===== config.mk =====
export PLATFORM = asap7
export DESIGN_NAME = decode_issue_unit
export DESIGN_NICKNAME = d
export VERILOG_FILES = /design/src/rtl/fetch_pkg.sv /design/src/rtl/instr_field_decode.sv /design/src/rtl/decode_issue_unit.sv
export SDC_FILE = /design/constraint.sdc
export NUM_CORES = 1
export LEC_CHECK = 0
export ABC_AREA = 1
export BUFFER_PORTS_ARGS = -buffer_cell BUFx3_ASAP7_75t_R
export CAP_MARGIN = 10
export CORE_UTILIZATION = 42
export CORNER = BC
export CTS_BUF_LIST = BUFx8_ASAP7_75t_R
export CTS_CLUSTER_DIAMETER = 30
export DETAILED_ROUTE_END_ITERATION = 6
export PLACE_DENSITY = 0.75
export SLEW_MARGIN = 25
export SYNTH_ARGS = -nofsm -noshare
export SYNTH_HDL_FRONTEND = slang
export SYNTH_HIERARCHICAL = 1
export SYNTH_MINIMUM_KEEP_SIZE = 0
export SYNTH_SLANG_ARGS = --single-unit

===== constraint.sdc =====
# times in ps, capacitances in fF
create_clock -name clk -period 330 [get_ports clk]
set_clock_uncertainty 5 [all_clocks]
set_input_delay 49.5 -clock clk [delete_from_list [all_inputs] [get_ports clk]]
set_output_delay 49.5 -clock clk [all_outputs]
set_load 5 [all_outputs]

===== src/rtl/fetch_pkg.sv =====
// fetch_pkg: shared types and constants for the instruction fetch / decode path.
//   - ADDR_W_DEF / INSTR_W_DEF : default address and instruction widths
//   - field bit positions inside a 16-bit instruction word
//   - opcode_e : architectural opcodes (8..E are illegal)
//   - state_e  : decode/issue FSM states
package fetch_pkg;

    localparam int unsigned ADDR_W_DEF  = 8;
    localparam int unsigned INSTR_W_DEF = 16;

    localparam int unsigned OPC_MSB = 15;
    localparam int unsigned OPC_LSB = 12;
    localparam int unsigned RD_MSB  = 11;
    localparam int unsigned RD_LSB  = 8;
    localparam int unsigned RS1_MSB = 7;
    localparam int unsigned RS1_LSB = 4;
    localparam int unsigned RS2_MSB = 3;
    localparam int unsigned RS2_LSB = 0;
    localparam int unsigned IMM_MSB = 7;
    localparam int unsigned IMM_LSB = 0;

    typedef enum logic [3:0] {
        OP_NOP  = 4'h0,
        OP_ADD  = 4'h1,
        OP_SUB  = 4'h2,
        OP_AND  = 4'h3,
        OP_OR   = 4'h4,
        OP_XOR  = 4'h5,
        OP_LDI  = 4'h6,
        OP_JMP  = 4'h7,
        OP_HALT = 4'hF
    } opcode_e;

    typedef enum logic [1:0] {
        ST_FETCH  = 2'd0,
        ST_LATCH  = 2'd1,
        ST_ISSUE  = 2'd2,
        ST_HALTED = 2'd3
    } state_e;

endpackage


===== src/rtl/instr_field_decode.sv =====
// instr_field_decode: purely combinational split of the instruction register.
//   ir      in  : instruction register contents
//   opcode  out : decoded opcode, illegal encodings mapped to OP_NOP
//   illegal out : opcode field is one of 8..E
//   is_jmp  out : opcode is JMP
//   is_halt out : opcode is HALT
//   rd/rs1/rs2/imm out : raw operand fields
module instr_field_decode
    import fetch_pkg::*;
#(
    parameter int unsigned INSTR_W = INSTR_W_DEF
) (
    input  logic [INSTR_W-1:0] ir,
    output opcode_e            opcode,
    output logic               illegal,
    output logic               is_jmp,
    output logic               is_halt,
    output logic [3:0]         rd,
    output logic [3:0]         rs1,
    output logic [3:0]         rs2,
    output logic [7:0]         imm
);

    logic [3:0] opc_raw;

    assign opc_raw = ir[OPC_MSB:OPC_LSB];
    assign rd      = ir[RD_MSB:RD_LSB];
    assign rs1     = ir[RS1_MSB:RS1_LSB];
    assign rs2     = ir[RS2_MSB:RS2_LSB];
    assign imm     = ir[IMM_MSB:IMM_LSB];

    always_comb begin
        opcode  = OP_NOP;
        illegal = 1'b0;
        case (opc_raw)
            4'h0, 4'h1, 4'h2, 4'h3, 4'h4, 4'h5, 4'h6, 4'h7, 4'hF:
                opcode = opcode_e'(opc_raw);
            default:
                illegal = 1'b1;
        endcase
        is_jmp  = (opcode == OP_JMP);
        is_halt = (opcode == OP_HALT);
    end

endmodule


===== src/rtl/decode_issue_unit.sv =====
// decode_issue_unit: fetches a word from synchronous instruction memory,
// latches and decodes it, and issues it to execute over valid/ready.
//   clk, reset (async, active-low)
//   pc_value  in  : current PC / memory address
//   instr_in  in  : memory read data (one cycle after address)
//   en_pc     out : PC load enable, pulses on accepted non-HALT instruction
//   pc_next   out : PC load value (jump target or pc_value+1)
//   dec_valid/dec_ready : issue handshake
//   dec_opcode, dec_rd, dec_rs1, dec_rs2, dec_imm : decoded fields
//   illegal_op out : presented instruction had an illegal opcode
//   halted     out : sticky, set once HALT is accepted
module decode_issue_unit
    import fetch_pkg::*;
#(
    parameter int unsigned ADDR_W  = ADDR_W_DEF,
    parameter int unsigned INSTR_W = INSTR_W_DEF
) (
    input  logic               clk,
    input  logic               reset,
    input  logic [ADDR_W-1:0]  pc_value,
    input  logic [INSTR_W-1:0] instr_in,
    output logic               en_pc,
    output logic [ADDR_W-1:0]  pc_next,
    output logic               dec_valid,
    input  logic               dec_ready,
    output logic [3:0]         dec_opcode,
    output logic [3:0]         dec_rd,
    output logic [3:0]         dec_rs1,
    output logic [3:0]         dec_rs2,
    output logic [7:0]         dec_imm,
    output logic               illegal_op,
    output logic               halted
);

    state_e             state_q, state_d;
    logic               run_q, run_d;
    logic [INSTR_W-1:0] ir_q, ir_d;
    logic               dec_valid_q, dec_valid_d;
    logic               halted_q, halted_d;

    opcode_e            op;
    logic               illegal;
    logic               is_jmp;
    logic               is_halt;

    instr_field_decode #(
        .INSTR_W (INSTR_W)
    ) u_decode (
        .ir      (ir_q),
        .opcode  (op),
        .illegal (illegal),
        .is_jmp  (is_jmp),
        .is_halt (is_halt),
        .rd      (dec_rd),
        .rs1     (dec_rs1),
        .rs2     (dec_rs2),
        .imm     (dec_imm)
    );

    // The first cycle after reset release is spent in FETCH without advancing:
    // the PC register and memory are leaving reset on the same edge, so the
    // memory address is only guaranteed stable from the following cycle.
    always_comb begin
        state_d     = state_q;
        run_d       = 1'b1;
        ir_d        = ir_q;
        dec_valid_d = dec_valid_q;
        halted_d    = halted_q;
        case (state_q)
            ST_FETCH: begin
                if (run_q) begin
                    state_d = ST_LATCH;
                end
            end
            ST_LATCH: begin
                ir_d        = instr_in;
                dec_valid_d = 1'b1;
                state_d     = ST_ISSUE;
            end
            ST_ISSUE: begin
                if (dec_ready) begin
                    dec_valid_d = 1'b0;
                    if (is_halt) begin
                        halted_d = 1'b1;
                        state_d  = ST_HALTED;
                    end else begin
                        state_d = ST_FETCH;
                    end
                end
            end
            default: begin
                state_d = ST_HALTED;
            end
        endcase
    end

    always_ff @(posedge clk or negedge reset) begin
        if (!reset) begin
            state_q     <= ST_FETCH;
            run_q       <= 1'b0;
            ir_q        <= '0;
            dec_valid_q <= 1'b0;
            halted_q    <= 1'b0;
        end else begin
            state_q     <= state_d;
            run_q       <= run_d;
            ir_q        <= ir_d;
            dec_valid_q <= dec_valid_d;
            halted_q    <= halted_d;
        end
    end

    assign dec_valid  = dec_valid_q;
    assign dec_opcode = op;
    assign illegal_op = dec_valid_q & illegal;
    assign halted     = halted_q;
    assign en_pc      = (state_q == ST_ISSUE) && dec_ready && !is_halt;
    assign pc_next    = is_jmp ? ADDR_W'(dec_imm) : pc_value + ADDR_W'(1);

endmodule


# Word-level counts from Yosys, hierarchy flattened
# Cells that the tools add are included.
# Widths: inputs -> output; s select.
# totals
ff_bits	21
inputBits	27
output_inout_bits	36
elab_cells	40
# op_classes
n_addsub	1
n_eq_ne	14
mux	9
bitwise	1
n_reduce_logical	10
# ops
cell	count
$eq 4x3->1 const B	5
$reduce_or 9->1	1
$add 8x1->8 const B	1
$eq 4x2->1 const B	2
$eq 4x4->1 const B	2
$mux 8	1
$mux 2	3
$pmux 2 s3	1
$eq 4x1->1 const B	1
$logic_not 4->1	1
$mux 4	1
$ne 2x2->1 const B	2
$reduce_and 2->1	2
$reduce_and 3->1	1
$eq 2x1->1 const B	1
$eq 2x2->1 const B	1
$logic_and 1x1->1	2
$logic_not 2->1	1
$mux 1	2
$pmux 1 s2	1
$reduce_bool 2->1	1
$and 1x1->1	1
$logic_not 1->1	1

# Logic depth before layout (Yosys ltp)
# Gate-level depths: netlist of run 1.
# depth
depth_word	7
ltp_mapped	7
mapped_depth_nobuf	6

# Modules after synthesis
# The synthesis of run 1 kept the hierarchy.
# modules_own_cells
mod	instances	cells_each	area_per_inst_um2	seq_area_each_um2
decode_issue_unit	1	133	17.598	7.961
instr_field_decode	1	36	3.106	0.000

# Least setup slack after synthesis of run 1
# OpenSTA, ideal clock, no wires.
# synth_timing
path_kind	register to output
start	register ir_q[14]
end	output port pc_next[3]
arrival_ps	160.0
required_time_ps	275.5
path_slack_ps	115.5
stages_incl_launch_ff	7
n_path_buf	1
path_cell_list	DFFASRHQNx1 INVx1 INVx2 NOR3x1 BUFx2 NOR2x1 AO21x1
# synth_via
elab_chain_len	5
elab_cells_between_ends	13
classes_between	eq/ne: 9; mux: 2; reduce/logical: 2
# synth_rtl
item	line_no	source
start: declaration	decode_issue_unit.sv:37	logic [INSTR_W-1:0] ir_q, ir_d;
start signal: assignment	decode_issue_unit.sv:107	ir_q <= ir_d;
$eq 4x1->1 (tied with other cells)	instr_field_decode.sv:35	case (opc_raw)
$reduce_or 9->1	instr_field_decode.sv:35	
$mux 4 (*)	instr_field_decode.sv:35	
$eq 4x3->1 (*)	instr_field_decode.sv:41	is_jmp = (opcode == OP_JMP);
net is_jmp	decode_issue_unit.sv:43	logic is_jmp;
$mux 8 (*)	decode_issue_unit.sv:118	assign pc_next = is_jmp ? ADDR_W'(dec_imm) : pc_value + ADDR_W'(1);
end: declaration	decode_issue_unit.sv:23	output logic [ADDR_W-1:0] pc_next,
# The timed path passes the listed nets; every way through them passes the cells marked *.

# Final worst setup path of run 1
# layout_timing
start	register ir_q[15]
end	output port pc_next[1]
# Same word-level chain as after synthesis.

==> results of run 1 <==
-- state kept, by name, summed over array words and instances (netlist names) --
signal	cells
state_q	2
dec_valid	1
halted	1
run_q	1
ir_q	16
-- layout make-up --
class	count	area (sq um)
fillers	276	20.0
multi-input cells	89	9.05
flip-flops and latches	21	7.96
repair buffers	63	5.51
inverters	32	1.52
well taps	50	1.46
tie cells	22	0.962
clock buffers	3	0.525
clock inverters	1	0.0583
-- routing by layer --
metal | share of wire [%] | global-route usage [%]
M5 | 7.2 | 3.00
M6 | 0 | 0
M2 | 37 | 11.1
M4 | 12 | 3.13
M3 | 43 | 10.4
M7 | 0 | 0
-- synth_stat cells --
library cell	number
NAND2x2	5
OA21x2	1
OR2x4	1
NAND2x1	10
INVx1	28
AND2x2	4
NOR2x1	23
AOI21x1	8
BUFx3	1
DFFASRHQNx1	21
BUFx2	22
BUFx6f	3
NOR2x2	3
XNOR2x1	1
AO22x1	1
OAI21x1	6
AND3x1	1
TIEHIx1	1
INVx4	2
AO21x1	22
NOR3x1	3
INVx2	2
-- worst max-delay path: stages, from the launching register on --
cell         delay, ps
DFFASRHQNx1         44
INVx1               30
NOR3x1              20
BUFx3               26
INVx1               23
AND3x1              21
AO21x1              12
BUFx3               16
-- cells by family after synthesis --
logic type | Yosys count | share of synthesized area [%]
other | 1 | 0.211
AO/OA/AOI/OAI | 38 | 18.3
flip-flops | 21 | 38.5
buffers and inverters | 58 | 17.6
XOR/XNOR | 1 | 0.845
AND/OR/NAND/NOR | 50 | 24.6
-- placed cells by master (no fill, tap or decap), drive strengths merged --
| cell type | n |
|---|---|
| OR2 | 1 |
| AND3 | 1 |
| BUF | 66 |
| NOR2 | 26 |
| XNOR2 | 1 |
| AND2 | 4 |
| OA21 | 1 |
| AO21 | 22 |
| OAI21 | 6 |
| NOR3 | 3 |
| AOI21 | 8 |
| NAND2 | 15 |
| INV | 33 |
| AO22 | 1 |
| DFFASRHQN | 21 |
| TIEHI | 22 |
-- power groups by stage --
| stage | sequential, mW | combinational (mW) | clock [mW] |
|---|---|---|---|
| after floorplan | 0.191 | 0.381 | 0 |
| after global placement | 0.193 | 0.446 | 0 |
| after detailed placement | 0.194 | 0.449 | 0 |
| after CTS | 0.192 | 0.449 | 0.0732 |
| after global routing | 0.193 | 0.463 | 0.0755 |
| final | 0.191 | 0.445 | 0.0725 |
-- worst max path at each step --
stage | start | depth (start not counted) | slack [ps] | end
after global placement | ir_q[15] | 7 | 86 | pc_next[1]
after CTS | ir_q[15] | 7 | 46 | pc_next[1]
after global routing | ir_q[15] | 7 | 40 | pc_next[1]
after floorplan | ir_q[14] | 6 | 115 | pc_next[3]
after detailed placement | ir_q[15] | 7 | 83 | pc_next[1]
final | ir_q[15] | 7 | 46 | pc_next[1]
==> out/metrics.cfg, run 1 <==
[pwr]
p_sw_share_pct=46.6
p_sw_uw=331
leakage_nw=13.7
combPwrFrac_pct=62.8
ir_drop_v=0.00419
p_clk_share_pct=10.2
p_seq_share_pct=27.0
finalPower_uw=709
powerDensity_nw_per_um2=26200
power.internal_uw=378

[logic_synthesis]
yosys.cell_types.count=22
seq_area_frac_synth_pct=38.5
syn-cell-area_sq_um=20.7
ys_ff_latch=21
syn_inst=169
synth.area.top_cells=DFFASRHQNx1 (38%), NOR2x1 (9.7%), AO21x1 (9.3%), BUFx2 (7.7%), INVx1 (5.9%)
post_synth.cell_area_avg_sq_um=0.123
yosys_warnings=33
netlist.area_leader.share_pct=38.5
synth_top_cell_by_area=DFFASRHQNx1

[worst_setup_path]
reg2reg_depth=6
reg2reg_from=ir_q[15]
path_class=register to output pin
worstPathMaxFanout=13
critPathCaptureType=output pin
r2r-end=state_q[1]
critical_path_required_ps=276
arrival_ps=230
worst_setup_path_start_kind=register
ff2ff_setup_slack_ps=167

[place]
place_ws_ps=83.5
postPlaceCellArea_sq_um=26.5
dp_hpwl_microns=307
place_congestion=0.525
dp.cells=277
port_buffers=62

[finish]
fin_util_pct=57.5
finalNonFillerCells=281
final_cell_area_sq_um=27.0
synthToLayoutAreaGrowth_pct=30.6
antennaDiodeCount=0
drive_gt1_share_pct=36.8
fin_nets=259

[timing]
period_needed_ps=284
setup_viol=0
tns_ps=0
tightest_slew_ps=107
fmax_mhz=3520
rsz0062_at_grt=false
slew_violations=0
hold_viol=0
hold_ws_ps=11.3
fin_ws_ps=45.5
slew_headroom_pct=66.7
period_share_pct=86.2

[drt]
dr.pass1.iters=3
drc=0
wl_m3_microns=157
wl_per_cell_microns=1.29
wirelength_microns=363
wl_m2_microns=136
first_iter_violations=33
routed_via_density=5.07
vias=1425
postRouteAntennaNets=0
dr_wl_m4_microns=43

[clocking]
cts_setup_buffers=0
cts_buffers=3
cts.sinks=21
postCtsHoldBufs=0
clockBufferDepth=2
cts_resized=0
cts_root_buf=BUFx8
insertion_delay_ps=34
clk_pin_slew_ps=13
cts_tree=built
htreeDepth=1

[global_routing]
grt_pass1_vias=1398
gr-total-overflow=0
grt_pass1_wl_microns=571
grt_max_degree=34
grt_usage_pct=5.59

[die]
io_pins=63
rows=25
start_util_pct=44.0
die_x_microns=9.02
fp.dieArea_sq_um=81.4
core_area_sq_um=47.0
dieHeight_microns=9.02

[flow_run]
maxCapViolCount=0

[outcome]
status=complete, no violations

[min_path]
min_path_type=input pin to asynchronous set/reset pin

No activity file was read; power rests on OpenSTA's default activity.
==> run 2: changes to the inputs <==
--- a/config.mk
+++ b/config.mk
@@ -13,6 +13,7 @@
 export CTS_BUF_LIST = BUFx8_ASAP7_75t_R
 export CTS_CLUSTER_DIAMETER = 30
 export DETAILED_ROUTE_END_ITERATION = 6
+export MAX_ROUTING_LAYER = M5
 export PLACE_DENSITY = 0.75
 export SLEW_MARGIN = 25
 export SYNTH_ARGS = -nofsm -noshare
==> out/metrics.cfg, run 2 (same netlist as run 1, synthesis figures left out) <==
[global_routing]
grt_pass1_vias=1399  ; +0.072%
gr-total-overflow=0  ; unchanged
grt_pass1_wl_microns=573  ; +0.35%
grt_usage_pct=7.30  ; +1.7 points
grt_max_degree=34  ; unchanged

[finish]
nFillCells=276  ; unchanged
final_common_cell=BUFx3
fin_util_pct=57.5  ; about the same
regMostFlops=ir_q
multiInputGateArea_sq_um=9.05  ; unchanged
drive_gt1_share_pct=36.4  ; -0.43 points
largest_reg_flops=16  ; unchanged
synthToLayoutAreaGrowth_pct=30.6  ; about the same
antennaDiodeCount=0  ; unchanged
fin_nets=259  ; unchanged
seqCellArea_sq_um=7.96  ; unchanged
finalNonFillerCells=281  ; unchanged
largest_registers=ir_q x16, state_q x2
final_cell_mix=BUFx3 (63), INVx1 (29), NOR2x1 (23), AO21x1 (22), TIEHIx1 (22)

[drt]
dr_wl_m4_microns=42  ; -2.3%
dr.pass1.iters=4  ; +1
first_iter_violations=38  ; +15%
topRoutingLayerUsed=M5
drc=0  ; unchanged
wl_per_cell_microns=1.24  ; -3.9%
vias=1397  ; -2.0%
wirelength_microns=349  ; -3.9%
wl_m2_microns=133  ; -2.2%
routed_via_density=4.97  ; -2.0%
postRouteAntennaNets=0  ; unchanged
wl_m3_microns=144  ; -8.3%

[timing]
hold_viol=0  ; unchanged
slew_violations=0  ; unchanged
tns_ps=0  ; unchanged
period_share_pct=86.4  ; +0.21 points
tightest_slew_ps=106  ; -0.979 ps
period_needed_ps=285  ; +0.680 ps
rsz0062_at_grt=false
fmax_mhz=3510  ; -0.24%
slew_headroom_pct=67.0  ; +0.31 points
setup_viol=0  ; unchanged

[die]
fp.dieArea_sq_um=81.4  ; unchanged
rows=25  ; unchanged
io_pins=63  ; unchanged
dieHeight_microns=9.02  ; unchanged
start_util_pct=44.0  ; unchanged
die_x_microns=9.02  ; unchanged
core_area_sq_um=47.0  ; unchanged

[worst_setup_path]
path_class=register to output pin
worst_setup_path_start_kind=register
arrival_ps=231  ; about the same
critical_path_required_ps=276  ; about the same
ff2ff_setup_slack_ps=169  ; about the same
worstPathMaxFanout=13  ; unchanged
max_stage_delay_ps=44  ; about the same
critPathCaptureType=output pin
reg2reg_depth=6  ; unchanged
reg2reg_from=ir_q[15]
critPathTopFamily=buffers and inverters
r2r-end=state_q[1]
cpMaxStageDelayCell=DFFASRHQNx1
path_cells=INVx1 > NOR3x1 > BUFx3 > INVx1 > AND3x1 > AO21x1 > BUFx3
worst-path-buf-inv=4  ; unchanged

[clocking]
clockBufferDepth=2  ; unchanged
htreeDepth=1  ; unchanged
cts_buffers=3  ; unchanged
cts_setup_buffers=0  ; unchanged
cts_tree=built
cts_resized=0  ; unchanged
insertion_delay_ps=34  ; about the same
cts.sinks=21  ; unchanged
postCtsHoldBufs=0  ; unchanged
clk_pin_slew_ps=12  ; about the same
cts_root_buf=BUFx8

[pwr]
p_clk_share_pct=10.0  ; -0.2 points
p_sw_uw=328  ; -0.76%
leakage_nw=13.7  ; -0.12%
power.internal_uw=378  ; about the same
p_sw_share_pct=46.5  ; -0.17 points
combPwrFrac_pct=62.8  ; about the same
ir_drop_v=0.00460  ; +9.8%
finalPower_uw=706  ; -0.39%
p_seq_share_pct=27.2  ; +0.2 points
powerDensity_nw_per_um2=26100  ; -0.33%

[min_path]
min_path_type=input pin to asynchronous set/reset pin

[place]
port_buffers=62  ; unchanged
dp.cells=277  ; unchanged
dp_hpwl_microns=301  ; -2.0%
place_congestion=0.585  ; +11%

[outcome]
status=complete, no violations

[flow_run]
maxCapViolCount=0  ; unchanged

-- run 2: cell types whose count changed in the layout (fill, tap and decap cells not counted) --
cell,previous run,this run
INVx1,28,29
INVx2,3,2
-- run 2: area by class of cell --
class                           count  area share (%)
Multi-Input combinational cell     89            33.5
Sequential cell                    21            29.4
Timing Repair Buffer               63            20.4
Inverter                           32            5.61
Tap cell                           50            5.39
Tie cell                           22            3.56
Clock buffer                        3            1.94
Clock inverter                      1           0.162
-- run 2: power groups by stage --
stage,Clock [mW],Sequential [mW],Combinational (mW)
final,0.0707,0.192,0.444
after global routing,0.0750,0.194,0.462
after CTS,0.0725,0.192,0.448
after detailed placement,0,0.194,0.448
after global placement,0,0.193,0.446
after floorplan,0,0.191,0.381
-- run 2: routing by layer --
layer | up-vias | track usage, %
M3 | 85 | 9.67
M6 | 0 | -
M4 | 34 | 2.45
M2 | 687 | 12.4
M1 | 591 | -
M7 | - | -
M5 | 0 | 3.33
-- run 2: how the worst max path moves through the flow --
stage / start / end / cells past startpoint
after floorplan: ir_q[14] / pc_next[3] / 6
after global placement: ir_q[15] / pc_next[1] / 7
after detailed placement: ir_q[15] / pc_next[1] / 7
after CTS: ir_q[15] / pc_next[1] / 7
after global routing: ir_q[15] / pc_next[1] / 7
final: ir_q[15] / pc_next[1] / 7
-- run 2: worst register-to-register path, delay by kind of cell (launching register included) --
kind            cells  stage delay [ps]
simple gates        2               30
flops               1               44
buf+inv             3               56
compound gates      1               13
-- run 2: metrics by stage --
step	hold WS [ps]	cell area [sq um]	setup slack, ps
6_report	12.4	27.0	44.9
4_1_cts	13.5	27.0	45.7
2_1_floorplan	27.6	21.6	115
3_5_place_dp	32.7	26.5	83.4
3_3_place_gp	32.8	26.5	85.8
5_1_grt	12.5	27.0	35.6
==> run 3: changes to the inputs <==
--- a/config.mk
+++ b/config.mk
@@ -8,6 +8,7 @@
 export ABC_AREA = 1
 export BUFFER_PORTS_ARGS = -buffer_cell BUFx3_ASAP7_75t_R
 export CAP_MARGIN = 10
+export CORE_ASPECT_RATIO = 0.7
 export CORE_UTILIZATION = 42
 export CORNER = BC
 export CTS_BUF_LIST = BUFx8_ASAP7_75t_R
@@ -15,7 +16,7 @@
 export DETAILED_ROUTE_END_ITERATION = 6
 export MAX_ROUTING_LAYER = M5
 export PLACE_DENSITY = 0.75
-export SLEW_MARGIN = 25
+export SLEW_MARGIN = 20
 export SYNTH_ARGS = -nofsm -noshare
 export SYNTH_HDL_FRONTEND = slang
 export SYNTH_HIERARCHICAL = 1
==> out/metrics.cfg, run 3 (same netlist as run 1, synthesis figures left out) <==
[place]
dp.cells=269  ; -2.9%
place_congestion=0.565  ; -3.4%
port_buffers=62  ; unchanged
postPlaceCellArea_sq_um=26.2  ; -0.88%
dp_hpwl_microns=312  ; +3.6%

[flow_run]
maxCapViolCount=0  ; unchanged

[clocking]
cts_root_buf=BUFx8
cts_buffers=3  ; unchanged
cts_setup_buffers=0  ; unchanged
clockBufferDepth=2  ; unchanged
htreeDepth=1  ; unchanged
insertion_delay_ps=34  ; about the same
cts.sinks=21  ; unchanged
cts_resized=0  ; unchanged
clk_pin_slew_ps=12  ; about the same
cts_tree=built
postCtsHoldBufs=0  ; unchanged

[drt]
wl_per_cell_microns=1.37  ; +10%
postRouteAntennaNets=0  ; unchanged
drc=0  ; unchanged
vias=1438  ; +2.9%
wirelength_microns=373  ; +6.9%
routed_via_density=5.27  ; +6.0%
dr.pass1.iters=2  ; -2
first_iter_violations=11  ; -71%

[timing]
slew_violations=0  ; unchanged
period_share_pct=87.8  ; +1.3 points
fmax_mhz=3450  ; -1.5%
rsz0062_at_grt=false
slew_headroom_pct=64.6  ; -2.5 points
hold_viol=0  ; unchanged
tightest_slew_ps=113  ; +7.85 ps
setup_viol=0  ; unchanged
period_needed_ps=290  ; +4.45 ps
tns_ps=0  ; unchanged

[die]
start_util_pct=43.9  ; -0.12 points
die_x_microns=10.4  ; +15%
fp.dieArea_sq_um=81.8  ; +0.56%
rows=21  ; -16%
core_area_sq_um=47.2  ; +0.28%
io_pins=63  ; unchanged
dieHeight_microns=7.87  ; -13%

[worst_setup_path]
path_class=register to output pin
critPathCaptureType=output pin
worstPathMaxFanout=13  ; unchanged
critical_path_required_ps=276  ; about the same
reg2reg_from=state_q[1]
arrival_ps=235  ; +4 ps
startpoint=ir_q[15]
worst_setup_path_start_kind=register

[finish]
final_cell_mix=BUFx3 (63), INVx1 (28), NOR2x1 (23), AO21x1 (22), TIEHIx1 (22)
drive_gt1_share_pct=36.8  ; +0.43 points
fin_nets=259  ; unchanged
synthToLayoutAreaGrowth_pct=29.5
regMostFlops=ir_q
largest_reg_flops=16  ; unchanged
antennaDiodeCount=0  ; unchanged
largest_registers=ir_q x16, state_q x2
final_common_cell=BUFx3
finalNonFillerCells=273  ; -2.8%
final_cell_area_sq_um=26.8  ; -0.81%

[pwr]
ir_drop_v=0.00698  ; +52%
powerDensity_nw_per_um2=26500  ; +1.4%
leakage_nw=13.7  ; +0.12%

[global_routing]
busiest_layer=M2
gr-total-overflow=0  ; unchanged
use_m4_pct=2.16  ; -0.29 points
grt_pass1_wl_microns=628  ; +9.6%
use_m2_pct=13.8  ; +1.4 points
grt_pass1_vias=1414  ; +1.1%
grt_max_degree=34  ; unchanged
gr-usage-m3_pct=10.3  ; +0.59 points
grt_usage_pct=7.77  ; +0.47 points

[min_path]
min_path_type=input pin to asynchronous set/reset pin

[outcome]
status=complete, no violations

==> run 3: layout make-up <==
type	count	area [sq um]
clock buffer	3	0.525
clock inverter	1	0.0583
fill	289	20.3
inverter	32	1.52
multi-input combinational	89	9.05
sequential	21	7.96
tap	42	1.22
tie	22	0.962
timing repair buffer	63	5.51
==> run 3: report_power, final <==
part	leakage, nW	switching [mW]	total [mW]	internal, mW
clock	0.489	0.0319	0.0742	0.0423
combinational	10.8	0.268	0.445	0.177
sequential	2.45	0.0322	0.191	0.159
total	13.7	0.332	0.710	0.379
==> run 3: per-stage QoR <==
| stage | worst slack [ps] | total power [mW] | utilization, % | hold slack [ps] |
|---|---|---|---|---|
| after global routing | 33.9 | 0.735 | 56.9 | 12.5 |
| after CTS | 42.4 | 0.716 | 56.9 | 13.0 |
| final | 40.4 | 0.710 | 56.9 | 12.1 |
| after detailed placement | 80.5 | 0.642 | 55.6 | 32.8 |
| after floorplan | 115 | 0.572 | - | 27.6 |
| after global placement | 83.5 | 0.640 | 55.6 | 32.2 |
==> run 3: per-layer routing <==
metal / routed length (microns) / vias to the layer above
M1: - / 590
M2: 163 / 727
M3: 148 / 83
M4: 25 / 38
M5: 35 / 0
M6: 0 / 0
M7: 0 / -
==> run 3: worst max-delay path, stage by stage (launching register included) <==
cell	delay, ps
DFFASRHQNx1	44
INVx1	30
NOR3x1	20
BUFx3	25
INVx1	25
AND3x1	22
AO21x1	12
BUFx3	16
==> run 3: final timing paths <==
| check | endpoint | slack, ps | cells after the start |
|---|---|---|---|
| max in group asynchronous | ir_q[5] | 296 | 1 |
| min in group clk | ir_q[8] | 21 | 2 |
| min | state_q[0] | 12 | 1 |
| max reg2reg | ir_q[9] | 164 | 4 |
| min reg2reg | halted | 32 | 1 |
| max | pc_next[1] | 40 | 7 |
